**config.mk**
```make
export PLATFORM = ihp-sg13g2
export DESIGN_NAME = axi_lite_master_interface
export DESIGN_NICKNAME = d
export VERILOG_FILES = /design/src/rtl/axi_lite_master_interface.sv
export SDC_FILE = /design/constraint.sdc
export NUM_CORES = 1
export LEC_CHECK = 0
export ABC_AREA = 1
export BUFFER_PORTS_ARGS = -buffer_cell sg13g2_buf_2
export CORE_MARGIN = 22
export CORE_UTILIZATION = 48
export CTS_CLUSTER_DIAMETER = 40
export CTS_CLUSTER_SIZE = 7
export DETAILED_ROUTE_END_ITERATION = 10
export GPL_TIMING_DRIVEN = 0
export HOLD_SLACK_MARGIN = 0.1
export PLACE_DENSITY_LB_ADDON = 0.12
export SLEW_MARGIN = 10
export SYNTH_ARGS = -nofsm -noshare
export SYNTH_HDL_FRONTEND = slang
export SYNTH_SLANG_ARGS = --single-unit
```
**constraint.sdc**
```tcl
create_clock -name ACLK -period 1.47 [get_ports ACLK]
set_clock_uncertainty 0.1 [all_clocks]
set_input_delay 0.2205 -clock ACLK [delete_from_list [all_inputs] [get_ports ACLK]]
set_output_delay 0.2205 -clock ACLK [all_outputs]
set_load 0.03 [all_outputs]
```
**src/rtl/axi_lite_master_interface.sv**
```systemverilog
// axi_lite_master_interface: user command to AXI4-Lite master bridge, one command in flight
//
// Ports:
//   ACLK, ARESETN            clock, synchronous active-low reset
//   cmd_valid/cmd_ready      command handshake; cmd_write selects write (1) or read (0)
//   cmd_addr/wdata/wstrb     command payload (wdata/wstrb ignored for reads)
//   resp_valid/resp_ready    response handshake
//   resp_write/rdata/resp    response kind, read data (0 for writes), BRESP/RRESP
//   M_AXI_AW*/W*/B*/AR*/R*   AXI4-Lite master channels, all outputs registered
module axi_lite_master_interface #(
    parameter int C_M_AXI_ADDR_WIDTH = 32,
    parameter int C_M_AXI_DATA_WIDTH = 32
) (
    input  logic                              ACLK,
    input  logic                              ARESETN,
    input  logic                              cmd_valid,
    output logic                              cmd_ready,
    input  logic                              cmd_write,
    input  logic [C_M_AXI_ADDR_WIDTH-1:0]     cmd_addr,
    input  logic [C_M_AXI_DATA_WIDTH-1:0]     cmd_wdata,
    input  logic [C_M_AXI_DATA_WIDTH/8-1:0]   cmd_wstrb,
    output logic                              resp_valid,
    input  logic                              resp_ready,
    output logic                              resp_write,
    output logic [C_M_AXI_DATA_WIDTH-1:0]     resp_rdata,
    output logic [1:0]                        resp_resp,
    output logic [C_M_AXI_ADDR_WIDTH-1:0]     M_AXI_AWADDR,
    output logic [2:0]                        M_AXI_AWPROT,
    output logic                              M_AXI_AWVALID,
    input  logic                              M_AXI_AWREADY,
    output logic [C_M_AXI_DATA_WIDTH-1:0]     M_AXI_WDATA,
    output logic [C_M_AXI_DATA_WIDTH/8-1:0]   M_AXI_WSTRB,
    output logic                              M_AXI_WVALID,
    input  logic                              M_AXI_WREADY,
    input  logic [1:0]                        M_AXI_BRESP,
    input  logic                              M_AXI_BVALID,
    output logic                              M_AXI_BREADY,
    output logic [C_M_AXI_ADDR_WIDTH-1:0]     M_AXI_ARADDR,
    output logic [2:0]                        M_AXI_ARPROT,
    output logic                              M_AXI_ARVALID,
    input  logic                              M_AXI_ARREADY,
    input  logic [C_M_AXI_DATA_WIDTH-1:0]     M_AXI_RDATA,
    input  logic [1:0]                        M_AXI_RRESP,
    input  logic                              M_AXI_RVALID,
    output logic                              M_AXI_RREADY
);
    typedef enum logic [2:0] {IDLE, WR, WB, RA, RD, RESP} state_t;
    state_t state, state_next;
    logic aw_done, w_done;

    assign M_AXI_AWPROT = 3'b000;
    assign M_AXI_ARPROT = 3'b000;
    assign cmd_ready    = (state == IDLE);
    // AW and W finish independently; a dropped VALID means that channel is done
    assign aw_done      = !M_AXI_AWVALID || M_AXI_AWREADY;
    assign w_done       = !M_AXI_WVALID || M_AXI_WREADY;

    always_ff @(posedge ACLK) begin
        if (!ARESETN) state <= IDLE;
        else state <= state_next;
    end

    always_comb begin
        state_next = state;
        case (state)
            IDLE:    if (cmd_valid) state_next = cmd_write ? WR : RA;
            WR:      if (aw_done && w_done) state_next = WB;
            WB:      if (M_AXI_BVALID) state_next = RESP;
            RA:      if (M_AXI_ARREADY) state_next = RD;
            RD:      if (M_AXI_RVALID) state_next = RESP;
            RESP:    if (resp_ready) state_next = IDLE;
            default: state_next = IDLE;
        endcase
    end

    // Level-type outputs are registered copies of the next state so they line up with it
    always_ff @(posedge ACLK) begin
        if (!ARESETN) begin
            M_AXI_AWVALID <= 1'b0;
            M_AXI_WVALID  <= 1'b0;
            M_AXI_ARVALID <= 1'b0;
            M_AXI_BREADY  <= 1'b0;
            M_AXI_RREADY  <= 1'b0;
            resp_valid    <= 1'b0;
            resp_write    <= 1'b0;
            resp_rdata    <= '0;
            resp_resp     <= 2'b00;
            M_AXI_AWADDR  <= '0;
            M_AXI_WDATA   <= '0;
            M_AXI_WSTRB   <= '0;
            M_AXI_ARADDR  <= '0;
        end else begin
            M_AXI_ARVALID <= (state_next == RA);
            M_AXI_BREADY  <= (state_next == WB);
            M_AXI_RREADY  <= (state_next == RD);
            resp_valid    <= (state_next == RESP);
            if (state == IDLE && cmd_valid) begin
                if (cmd_write) begin
                    M_AXI_AWADDR  <= cmd_addr;
                    M_AXI_WDATA   <= cmd_wdata;
                    M_AXI_WSTRB   <= cmd_wstrb;
                    M_AXI_AWVALID <= 1'b1;
                    M_AXI_WVALID  <= 1'b1;
                end else begin
                    M_AXI_ARADDR <= cmd_addr;
                end
            end
            if (state == WR) begin
                if (M_AXI_AWREADY) M_AXI_AWVALID <= 1'b0;
                if (M_AXI_WREADY) M_AXI_WVALID <= 1'b0;
            end
            if (state == WB && M_AXI_BVALID) begin
                resp_write <= 1'b1;
                resp_rdata <= '0;
                resp_resp  <= M_AXI_BRESP;
            end
            if (state == RD && M_AXI_RVALID) begin
                resp_write <= 1'b0;
                resp_rdata <= M_AXI_RDATA;
                resp_resp  <= M_AXI_RRESP;
            end
        end
    end
endmodule

```
**After elaboration in Yosys (flattened, before gate mapping)**

Index checks and enable logic that the tools add are counted.

- Output and inout port bits: 148
- Input port bits: 114
- Logic and storage cells: 58
- Register bits: 144

- Equality and inequality tests: 9
- Bitwise gates (word level): 2
- Reductions and logical operators: 13
- Multiplexer cells: 20

Operators by type and width:

| cell | count |
|---|---|
| $mux W32 | 2 |
| $mux W3 | 6 |
| $pmux W3 S6 | 1 |
| $eq A3 B2 Y1 const B | 4 |
| $eq A3 B3 Y1 const B | 4 |
| $mux W1 | 8 |
| $mux W2 | 3 |
| $logic_and A1 B1 Y1 | 4 |
| $reduce_and A2 Y1 | 2 |
| $eq A3 B1 Y1 const B | 1 |
| $logic_not A3 Y1 | 1 |
| $logic_not A1 Y1 | 2 |
| $logic_or A1 B1 Y1 | 2 |
| $not A1 Y1 | 2 |
| $reduce_bool A2 Y1 | 1 |
| $reduce_or A2 Y1 | 1 |

**Logic depth before layout (Yosys ltp)**

Gate-level depths: netlist (run 1).

- Depth after elaboration: 6
- Depth in mapped cells: 9
- Mapped depth without buffers: 8

**Least setup slack after synthesis (run 1)**

Ideal clock, no wire load.

- Kind: flip-flop to flip-flop
- From: register state[1]
- To: register M_AXI_AWADDR[10]
- Period minus slack after synthesis: 1226 ps
- Slack: 244 ps
- Data arrival time: 998 ps
- Path buffers: 4
- Required time: 1242 ps
- Setup time: 128 ps
- Stages on the path, launching flop included: 10
- Cell sequence: dfrbpq_1 > buf_8 > nor3_2 > nand3_1 > buf_4 > inv_8 > buf_16 > buf_8 > nor2_1 > nor3_2

- Cells in the longest elaborated chain, start to end: 3

RTL lines:

| what | RTL line | text |
|---|---|---|
| from (decl) | 48 | `state_t state, state_next;` |
| from (signal assigned) | 60 | `else state <= state_next;` |
| $logic_not A3 Y1 | - |  |
| named net cmd_ready | 17 | `output logic cmd_ready,` |
| $logic_and A1 B1 Y1 | 97 | `if (state == IDLE && cmd_valid) begin` |
| $reduce_and A2 Y1 (no source line) | - |  |
| to (signal assigned) | 99 | `M_AXI_AWADDR <= cmd_addr;` |
| to (decl) | 27 | `output logic [C_M_AXI_ADDR_WIDTH-1:0] M_AXI_AWADDR,` |

The timed path passes the listed nets, and every way through them passes these cells.
A chain may end at the register's enable or synchronous reset.

**Worst setup path after layout (run 1)**

- From: register state[0]
- To: register resp_rdata[31]

- Cells in the longest elaborated chain, start to end: 3
- Elaborated cells on any way between the ends: 6
- Classes of those cells: 2 x eq/ne; 1 x mux; 3 x reduce/logical

RTL lines:

| what | RTL line | text |
|---|---|---|
| $eq A3 B3 Y1 / $eq A3 B2 Y1 (equally long branches) | 117, 112 |  |
| $logic_and A1 B1 Y1, on equally long branches | 117, 112 |  |
| $mux W32 / $reduce_bool A2 Y1 (equally long branches) | - |  |
| to (signal assigned) | 86 | `resp_rdata <= '0;` |
| to (signal assigned) | 114 | `resp_rdata <= '0;` |
| to (signal assigned) | 119 | `resp_rdata <= M_AXI_RDATA;` |
| to (decl) | 25 | `output logic [C_M_AXI_DATA_WIDTH-1:0] resp_rdata,` |

Parallel ways exist; a longest one is shown, timed or not.

==> metrics, run 1 <==
outcome finished, violations left; failing checks max-fanout violations; final setup fails 0; CORE AREA 0.02410 sq mm; GRT busiest layer Metal2; sequential share of the synthesized area 60.41%; first-pass GRT wire length 50880 um; Worst setup startpoint state[0]$_SDFF_PN0_; CTS tree done; DRC Markers 0; Metal3 Use GR 16.97%; Hold Crit Depth 4; crit-path max FO 8; ys flop type dfrbpq_1; clk slew on worst S/H paths 0.03 ns; Avg Inst Size Synth 17.33 sq um; Die Footprint 0.03999 sq mm; largest net degree at the start of global routing 17; WS Path Type register to register; # IOs 262; final worst-path cycle share 97.33%; Pwr Total 13.75 mW; Yosys warnings 1; worst-margin pin slew 0.2799 ns; share of cells above drive strength 1 30.48%; All-Layer GR Usage 11.56%; CTS buffer count 49; Final min period 1.431 ns; power per cell area 720.3 mW/mm^2; routed vias/inst 5.079; nets@finish 1409; tap cells 0; die width 200.0 um; RSZ-0062 raised after global routing true; hold slack 0.1220 ns; WP data arrival 1.56 ns; max cap viols 0; CTS max path bufs 3; vias in the first global route 6674; H-tree depth 5; Max Fclk 698.9 MHz; post-DR wirelength/cell 26.83 um; Setup crit end kind register; global route total overflow 0; top cells by area, synth dfrbpq_1 60%, nor2_1 9.8%, a21oi_1 5.1%; Post-Syn Area 0.01168 sq mm; CTS Sinks 144; n_diodes 0; top cells by count, synth 157 x nor2_1, 144 x dfrbpq_1, 79 x nand2_1; leak pwr 494.4 nW; Slew Limit Headroom 88.84%; CP Launch Type register; Detail Route Antenna Nets 0; Final Wtd Congestion 0.5950; area leader, netlist dfrbpq_1; post-synth cell types 24; final hold vios 0; post-route cell area 0.01909 sq mm; Rows 41; HPWL after DPL 24470 um; drt total wl 35130 um; worst-skew pair later-pin latency 0.36 ns; Syn Inst Count 674; via count 6649; Synth top area share 60.41%; GR Metal4 Demand/Resource 0.5299%; Hold WC Path Type primary input to register; Syn-to-layout area delta 63.49%; Yosys reg bits 144; grt Metal2 use 30.36%; r2r startpoint state[0]$_SDFF_PN0_; IO buf count 255; Initial Util 48.45%; die height 200.0 um; Max VDD drop 10.35 mV; worst r2r path cells 10; most numerous cell in the Yosys netlist nor2_1; CTS root buffer buf_8; hold_sp ARESETN; drt first pass iters 4; Worst Path Required 1.60 ns; initial DRC count 298; Slew Limit Fails 0; max-fanout violation count 1; post-place instance area 0.01538 sq mm; initial antenna violation count 0
## logic make-up after synthesis
group                  Yosys count  synth area share, %
AO/OA/AOI/OAI                  100                7.769
buffers and inverters          100                8.328
flip-flops                     144                60.41
other                            2               0.1243
AND/OR/NAND/NOR                328                23.37
## worst max-delay path, cell delays in order, from the launching register on
cell,delay [ns]
dfrbpq_1,0.18
buf_8,0.08
buf_4,0.09
nor2_2,0.06
nand3_1,0.08
buf_4,0.11
inv_4,0.05
buf_2,0.09
buf_1,0.17
nand2_1,0.16
a21oi_2,0.13
## layout by cell type (no fill, tap or decap), drive strengths merged, types with 3 or more instances in the layout
| master | count |
|---|---|
| inv | 64 |
| nand3 | 6 |
| o21ai | 34 |
| a21oi | 66 |
| nor3 | 74 |
| dlygate4sd3 | 113 |
| nand2 | 80 |
| nand4 | 3 |
| nor2b | 5 |
| dfrbpq | 144 |
| buf | 410 |
| tielo | 6 |
| nor2 | 157 |
| tiehi | 144 |
## what timing repair did
item,4_1_cts,5_1_grt
gates resized for setup,18,31
hold buffers,113,0
setup endpoints to repair,64,116
hold endpoints to repair,142,0
pin swaps,2,5
setup buffers,3,7
## registers in the layout, summed over array words and instances, names as in the netlist
name,cells
M_AXI_WSTRB,4
M_AXI_ARADDR,32
M_AXI_WVALID,1
M_AXI_WDATA,32
resp_write,1
resp_resp,2
resp_rdata,32
M_AXI_BREADY,1
M_AXI_AWVALID,1
state,3
M_AXI_ARVALID,1
M_AXI_RREADY,1
M_AXI_AWADDR,32
resp_valid,1
## power breakdown
part | total [mW] | switching, mW | internal (mW)
Sequential | 6.26 | 0.187 | 6.08
Combinational | 2.80 | 1.64 | 1.16
Clock | 4.69 | 1.43 | 3.26
Total | 13.8 | 3.26 | 10.5
## area by class of cell
| class | instances | area [sq um] |
|---|---|---|
| timing repair buffer | 422 | 4699 |
| clock inverter | 16 | 87.09 |
| inverter | 48 | 293.9 |
| tie | 150 | 1089 |
| sequential | 144 | 7054 |
| clock buffer | 49 | 1504 |
| multi-input combinational | 428 | 3674 |
| fill | 949 | 5011 |
| buffer | 52 | 689.5 |
## routing by layer
metal	vias to the layer above	share of wire, %	wire (um)
Metal3	214	42	14860
Metal1	3392	-	-
Metal5	-	0	0
Metal4	0	4.2	1467
Metal2	3043	54	18800
## through the flow
| step | TNS, ns | setup WS (ns) | utilization (%) | std cells |
|---|---|---|---|---|
| CTS | 0 | 0.006398 | 78.49 | 1302 |
| detailed placement | -13.35 | -0.3639 | 63.83 | 1121 |
| floorplan | 0 | 0.2443 | - | 822 |
| global placement | 0 | 0.1019 | 62.50 | 1077 |
| finish | 0 | 0.03924 | 79.21 | 1309 |
| global route | -0.1120 | -0.07739 | 79.21 | 1309 |
## worst paths after layout
kind | slack, ns | end
max reg2reg | 0.04 | resp_rdata[31]$_SDFFE_PN0P_
min reg2reg | 0.20 | resp_rdata[8]$_SDFFE_PN0P_
min | 0.12 | M_AXI_AWADDR[24]$_SDFFE_PN0P_
max | 0.04 | resp_rdata[31]$_SDFFE_PN0P_
(Power assumes the default switching activity.)
==> run 2, diff against run 1 <==
- MAX_ROUTING_LAYER: unset -> Metal4
==> run 2 against run 1 <==
Net effect:
- the flow still finishes with violations (max-fanout violations)
- die area unchanged
- count of clock-buffer cells in the layout stayed put
- critical endpoint unchanged
- register-to-register slack barely moved
- largest power group unchanged
- total power is essentially flat
==> metrics, run 2 (synthesis results as in run 1) <==
die width 200.0 um (unchanged); FILL cells 948 (-0.11%); HPWL after DPL 24470 um (unchanged); vias in the first global route 6740 (+0.99%); via count 6608 (-0.62%); max-fanout violation count 1 (unchanged); power per cell area 720.8 mW/mm^2 (about the same); CTS buffer count 49 (unchanged); post-DR wirelength/cell 26.76 um (-0.29%); worst-skew pair later-pin latency 0.36 ns (about the same); Hold Crit Depth 4 (unchanged); largest net degree at the start of global routing 17 (unchanged); initial antenna violation count 0 (unchanged); final setup fails 0 (unchanged); failing checks max-fanout violations; Die Footprint 0.03999 sq mm (unchanged); outcome finished, violations left; n_diodes 0 (unchanged); max cap viols 0 (unchanged); first-pass GRT wire length 50960 um (+0.17%); Slew Limit Fails 0 (unchanged); CTS max path bufs 3 (unchanged); Setup crit end kind register; All-Layer GR Usage 16.01% (+4.5 points); WS Path Type register to register; CP Launch Type register; Max Fclk 694.2 MHz (-0.68%); global route total overflow 0 (unchanged); Worst Path Required 1.59 ns (about the same); leak pwr 494.7 nW (about the same); CORE AREA 0.02410 sq mm (unchanged); post-place instance area 0.01538 sq mm (unchanged); WP data arrival 1.56 ns (about the same); die height 200.0 um (unchanged); initial DRC count 332 (+11%); Worst setup startpoint state[0]$_SDFF_PN0_; hold_sp ARESETN; final hold vios 0 (unchanged); Final min period 1.441 ns (+0.009827 ns); post-route cell area 0.01909 sq mm (about the same); Slew Limit Headroom 88.81% (about the same); Initial Util 48.45% (unchanged); IO buf count 255 (unchanged); H-tree depth 5 (unchanged); nets@finish 1409 (unchanged); Rows 41 (unchanged); worst r2r path cells 10 (unchanged); CTS tree done; TNS Setup 0 ns (unchanged); final setup margin 0.02941 ns (-0.009827 ns); DRC Markers 0 (unchanged); tap cells 0 (unchanged); CTS Sinks 144 (unchanged); drt first pass iters 4 (unchanged); RSZ-0062 raised after global routing true; final worst-path cycle share 98.00% (+0.67 points); Pwr Total 13.76 mW (about the same); Detail Route Antenna Nets 0 (unchanged); clk slew on worst S/H paths 0.03 ns (about the same); routed vias/inst 5.048 (-0.62%); # IOs 262 (unchanged); most frequent cells in the layout 281 x buf_2, 150 x nor2_1, 144 x dfrbpq_1, 144 x tiehi, 113 x dlygate4sd3_1; r2r startpoint state[0]$_SDFF_PN0_; Syn-to-layout area delta 63.46% (about the same); Final Wtd Congestion 0.7470 (+26%); worst-margin pin slew 0.2806 ns (+0.0007226 ns); commonest non-fill, non-tap cell in the layout buf_2; Hold WC Path Type primary input to register; Max VDD drop 10.32 mV (-0.27%); worst slack at placement -0.3639 ns (unchanged); crit-path max FO 8 (unchanged); share of cells above drive strength 1 30.40% (-0.076 points); CTS root buffer buf_8; drt total wl 35020 um (-0.29%)
run 2: path summary, 6_finish.rpt:
check | end | slack (ns)
max | resp_rdata[31]$_SDFFE_PN0P_ | 0.03
min | M_AXI_AWADDR[24]$_SDFFE_PN0P_ | 0.13
max reg2reg | resp_rdata[31]$_SDFFE_PN0P_ | 0.03
min reg2reg | resp_rdata[8]$_SDFFE_PN0P_ | 0.20
run 2: critical path: stages, from the launching register on:
cell,delay [ns]
dfrbpq_1,0.18
buf_8,0.08
buf_4,0.09
nor2_2,0.06
nand3_1,0.08
buf_4,0.11
inv_4,0.05
buf_2,0.09
buf_1,0.17
nand2_1,0.16
a21oi_2,0.14
run 2: power breakdown:
group / internal [mW] / switching (mW)
sequential: 6.08 / 0.185
combinational: 1.16 / 1.64
clock: 3.26 / 1.45
run 2: final cells by class:
class,count,area (sq um),share of cell area [%]
flip-flops and latches,144,7054,36.96
clock inverters,16,87.09,0.4563
inverters,48,293.9,1.540
multi-input cells,428,3671,19.23
tie cells,150,1089,5.703
repair buffers,422,4699,24.62
plain buffers,52,689.5,3.612
clock buffers,49,1504,7.880
run 2: layer usage:
metal   wire, um  GRT usage (%)  vias to the layer above
Metal1         -              -                     3386
Metal2     18690          30.17                     3020
Metal4      1476         0.5299                        0
Metal3     14850          17.04                      202
Metal5         0              -                        -
run 2: through the flow:
stage               util [%]  cells  hold WS, ns
finish                 79.19   1309       0.1312
global route           79.19   1309       0.1269
CTS                    78.49   1302       0.1044
detailed placement     63.83   1121       0.1882
global placement       62.50   1077       0.1868
floorplan                  -    822       0.2199
run 2: repair_timing:
| item | CTS | global route |
|---|---|---|
| hold endpoints to repair | 142 | 0 |
| setup buffers | 3 | 7 |
| endpoints found under the setup margin | 64 | 116 |
| hold buffers | 113 | 0 |
| pin swaps | 2 | 5 |
| resized for setup | 18 | 30 |
==> run 3, diff against run 2 <==
- CELL_PAD_IN_SITES_DETAIL_PLACEMENT: unset -> 0
- CELL_PAD_IN_SITES_GLOBAL_PLACEMENT: unset -> 2
- CORE_UTILIZATION: 48 -> 32
- TNS_END_PERCENT: unset -> 100
==> run 3 against run 2 <==
Net effect:
- the run still ends with max-fanout violations unresolved
- cell area fell by 0.37%
- hold slack got worse by 0.042 ns
- die area rose by 38%
- critical path depth rose by 2
- clock power barely moved
- sequential cell count did not move
- core utilization fell by 26 points
- sequential power barely moved
- via count fell by 8.1%
- combinational power fell by 3%
==> metrics, run 3 (synthesis results as in run 1) <==
Max Fclk 709.7 MHz (+2.2%); global route total overflow 0 (unchanged); Syn-to-layout area delta 62.85%; initial DRC count 209 (-37%); largest net degree at the start of global routing 17 (unchanged); Initial Util 32.42% (-16 points); post-place instance area 0.01538 sq mm (unchanged); # IOs 262 (unchanged); CP dominant cell by count buf_8; HPWL after DPL 25580 um (+4.5%); outcome finished, violations left; CP Buf/Inv Count 8 (+2); Die Footprint 0.05524 sq mm (+38%); worst r2r path cells 12 (+2); first-pass GRT wire length 48570 um (-4.7%); Worst Path Required 1.62 ns (+0.03 ns); CTS buffer count 49 (unchanged); Hold Crit Depth 4 (unchanged); post-DR wirelength/cell 25.24 um (-5.7%); initial antenna violation count 0 (unchanged); Final Wtd Congestion 0.7289 (-2.4%); worst slack at placement -0.4419 ns (-0.07794 ns); FILL cells 2086 (+120%); worst-margin pin slew 0.2864 ns (+0.005797 ns); commonest non-fill, non-tap cell in the layout buf_2; TNS Setup 0 ns (unchanged); leak pwr 1204 nW (+140%); worst-skew pair later-pin latency 0.38 ns (+0.02 ns); Cell Chain, Critical Path buf_8 > buf_4 > nor3_2 > nand3_1 > buf_8 > inv_8 > buf_16 > buf_8 > buf_8 > buf_4 > nor2_1 > nor3_2; nets@finish 1405 (-0.28%); post-route cell area 0.01902 sq mm (-0.37%); via count 6076 (-8.1%); tap cells 0 (unchanged); Crit path depth 12 (+2); WS Path Type register to register; final setup fails 0 (unchanged); Worst path slowest cell dfrbpq_1; hold slack 0.08892 ns (-0.04230 ns); crit-path max FO 8 (unchanged); drt first pass iters 4 (unchanged); CORE AREA 0.03602 sq mm (+49%); final hold vios 0 (unchanged); share of cells above drive strength 1 29.89% (-0.52 points); All-Layer GR Usage 10.96% (-5.1 points); power per cell area 718.7 mW/mm^2 (-0.28%); CTS Sinks 144 (unchanged); H-tree depth 5 (unchanged); Rows 50 (+22%); crit-path max cell delay 0.18 ns (about the same); Slew Limit Fails 0 (unchanged); Setup crit end kind register; die width 235.0 um (+18%); max cap viols 0 (unchanged); failing checks max-fanout violations; drt total wl 32940 um (-5.9%); CTS root buffer buf_8; IO buf count 255 (unchanged); Slew Limit Headroom 88.58% (-0.23 points); die height 235.0 um (+18%); Final min period 1.409 ns (-0.03148 ns); clk slew on worst S/H paths 0.03 ns (about the same); most frequent cells in the layout 281 x buf_2, 154 x nor2_1, 144 x dfrbpq_1, 144 x tiehi, 114 x dlygate4sd3_1; DP Cell Count 1121 (unchanged); Max VDD drop 10.61 mV (+2.8%); final worst-path cycle share 95.86% (-2.1 points); CP Launch Type register; final setup margin 0.06090 ns (+0.03148 ns); Detail Route Antenna Nets 0 (unchanged); vias in the first global route 6783 (+0.64%); CTS tree done; fin cells 1305 (-0.31%); CTS max path bufs 3 (unchanged); max-fanout violation count 1 (unchanged); n_diodes 0 (unchanged); routed vias/inst 4.656 (-7.8%); RSZ-0062 raised after global routing false; WP data arrival 1.56 ns (about the same); crit-path leading delay family buffers and inverters; Hold WC Path Type primary input to register; DRC Markers 0 (unchanged)
## run 3: cell types whose count changed in the layout (fill, tap and decap cells not counted)
cell           change
dlygate4sd3_1      +1
inv_1              +1
buf_4              +1
buf_1              -4
inv_2              -1
a21oi_1            +1
buf_8              -2
a21oi_2            -1
nor2_1             +4
nor2_2             -4
nand2_2            -1
nand2_1            +1
## run 3: where the power goes
part	internal [mW]	total, mW	switching, mW
clock network	3.26	4.70	1.44
registers	6.08	6.25	0.176
logic	1.13	2.71	1.58
## run 3: routing by layer
metal | routed length, um | GRT usage, % | vias up
Metal5 | 0 | - | -
Metal4 | 249 | 0 | 0
Metal3 | 15170 | 13.11 | 35
Metal2 | 17520 | 19.16 | 2663
Metal1 | - | - | 3378
## run 3: worst reg2reg max path, stage delays in order (launching register included)
cell      delay, ns
dfrbpq_1       0.18
buf_8          0.07
buf_4          0.09
nor3_2         0.11
nand3_1        0.12
buf_8          0.12
inv_8          0.04
buf_16         0.07
buf_8          0.08
buf_8          0.08
buf_4          0.11
nor2_1         0.05
nor3_2         0.07
## run 3: what timing repair did
action	in CTS	in global routing
pin swaps	3	2
endpoints found under the hold margin	140	2
setup endpoints to repair	113	74
hold buffers	114	1
resized for setup	19	19
setup buffers	4	1
## run 3: area by class of cell
class | count | area [sq um] | area share, %
Sequential cell | 144 | 7054 | 37.10
Buffer | 52 | 689.5 | 3.626
Clock buffer | 49 | 1504 | 7.910
Clock inverter | 16 | 87.09 | 0.4580
Inverter | 48 | 292.1 | 1.536
Multi-Input combinational cell | 428 | 3647 | 19.18
Tie cell | 150 | 1089 | 5.725
Timing Repair Buffer | 418 | 4654 | 24.47
## run 3: final timing paths
path / start / end / slack, ns
worst max-delay path: state[1]$_SDFF_PN0_ / M_AXI_AWADDR[21]$_SDFFE_PN0P_ / 0.06
worst min register to register: resp_rdata[2]$_SDFFE_PN0P_ / resp_rdata[2]$_SDFFE_PN0P_ / 0.19
worst max register to register: state[1]$_SDFF_PN0_ / M_AXI_AWADDR[21]$_SDFFE_PN0P_ / 0.06
worst min-delay path: ARESETN / M_AXI_ARADDR[31]$_SDFFE_PN0P_ / 0.09
## run 3: through the flow
step	total power, mW	util, %
after global routing	14.26	52.80
after CTS	13.75	52.59
final	13.67	52.80
after detailed placement	8.747	42.72
after floorplan	7.751	-
after global placement	8.662	41.83
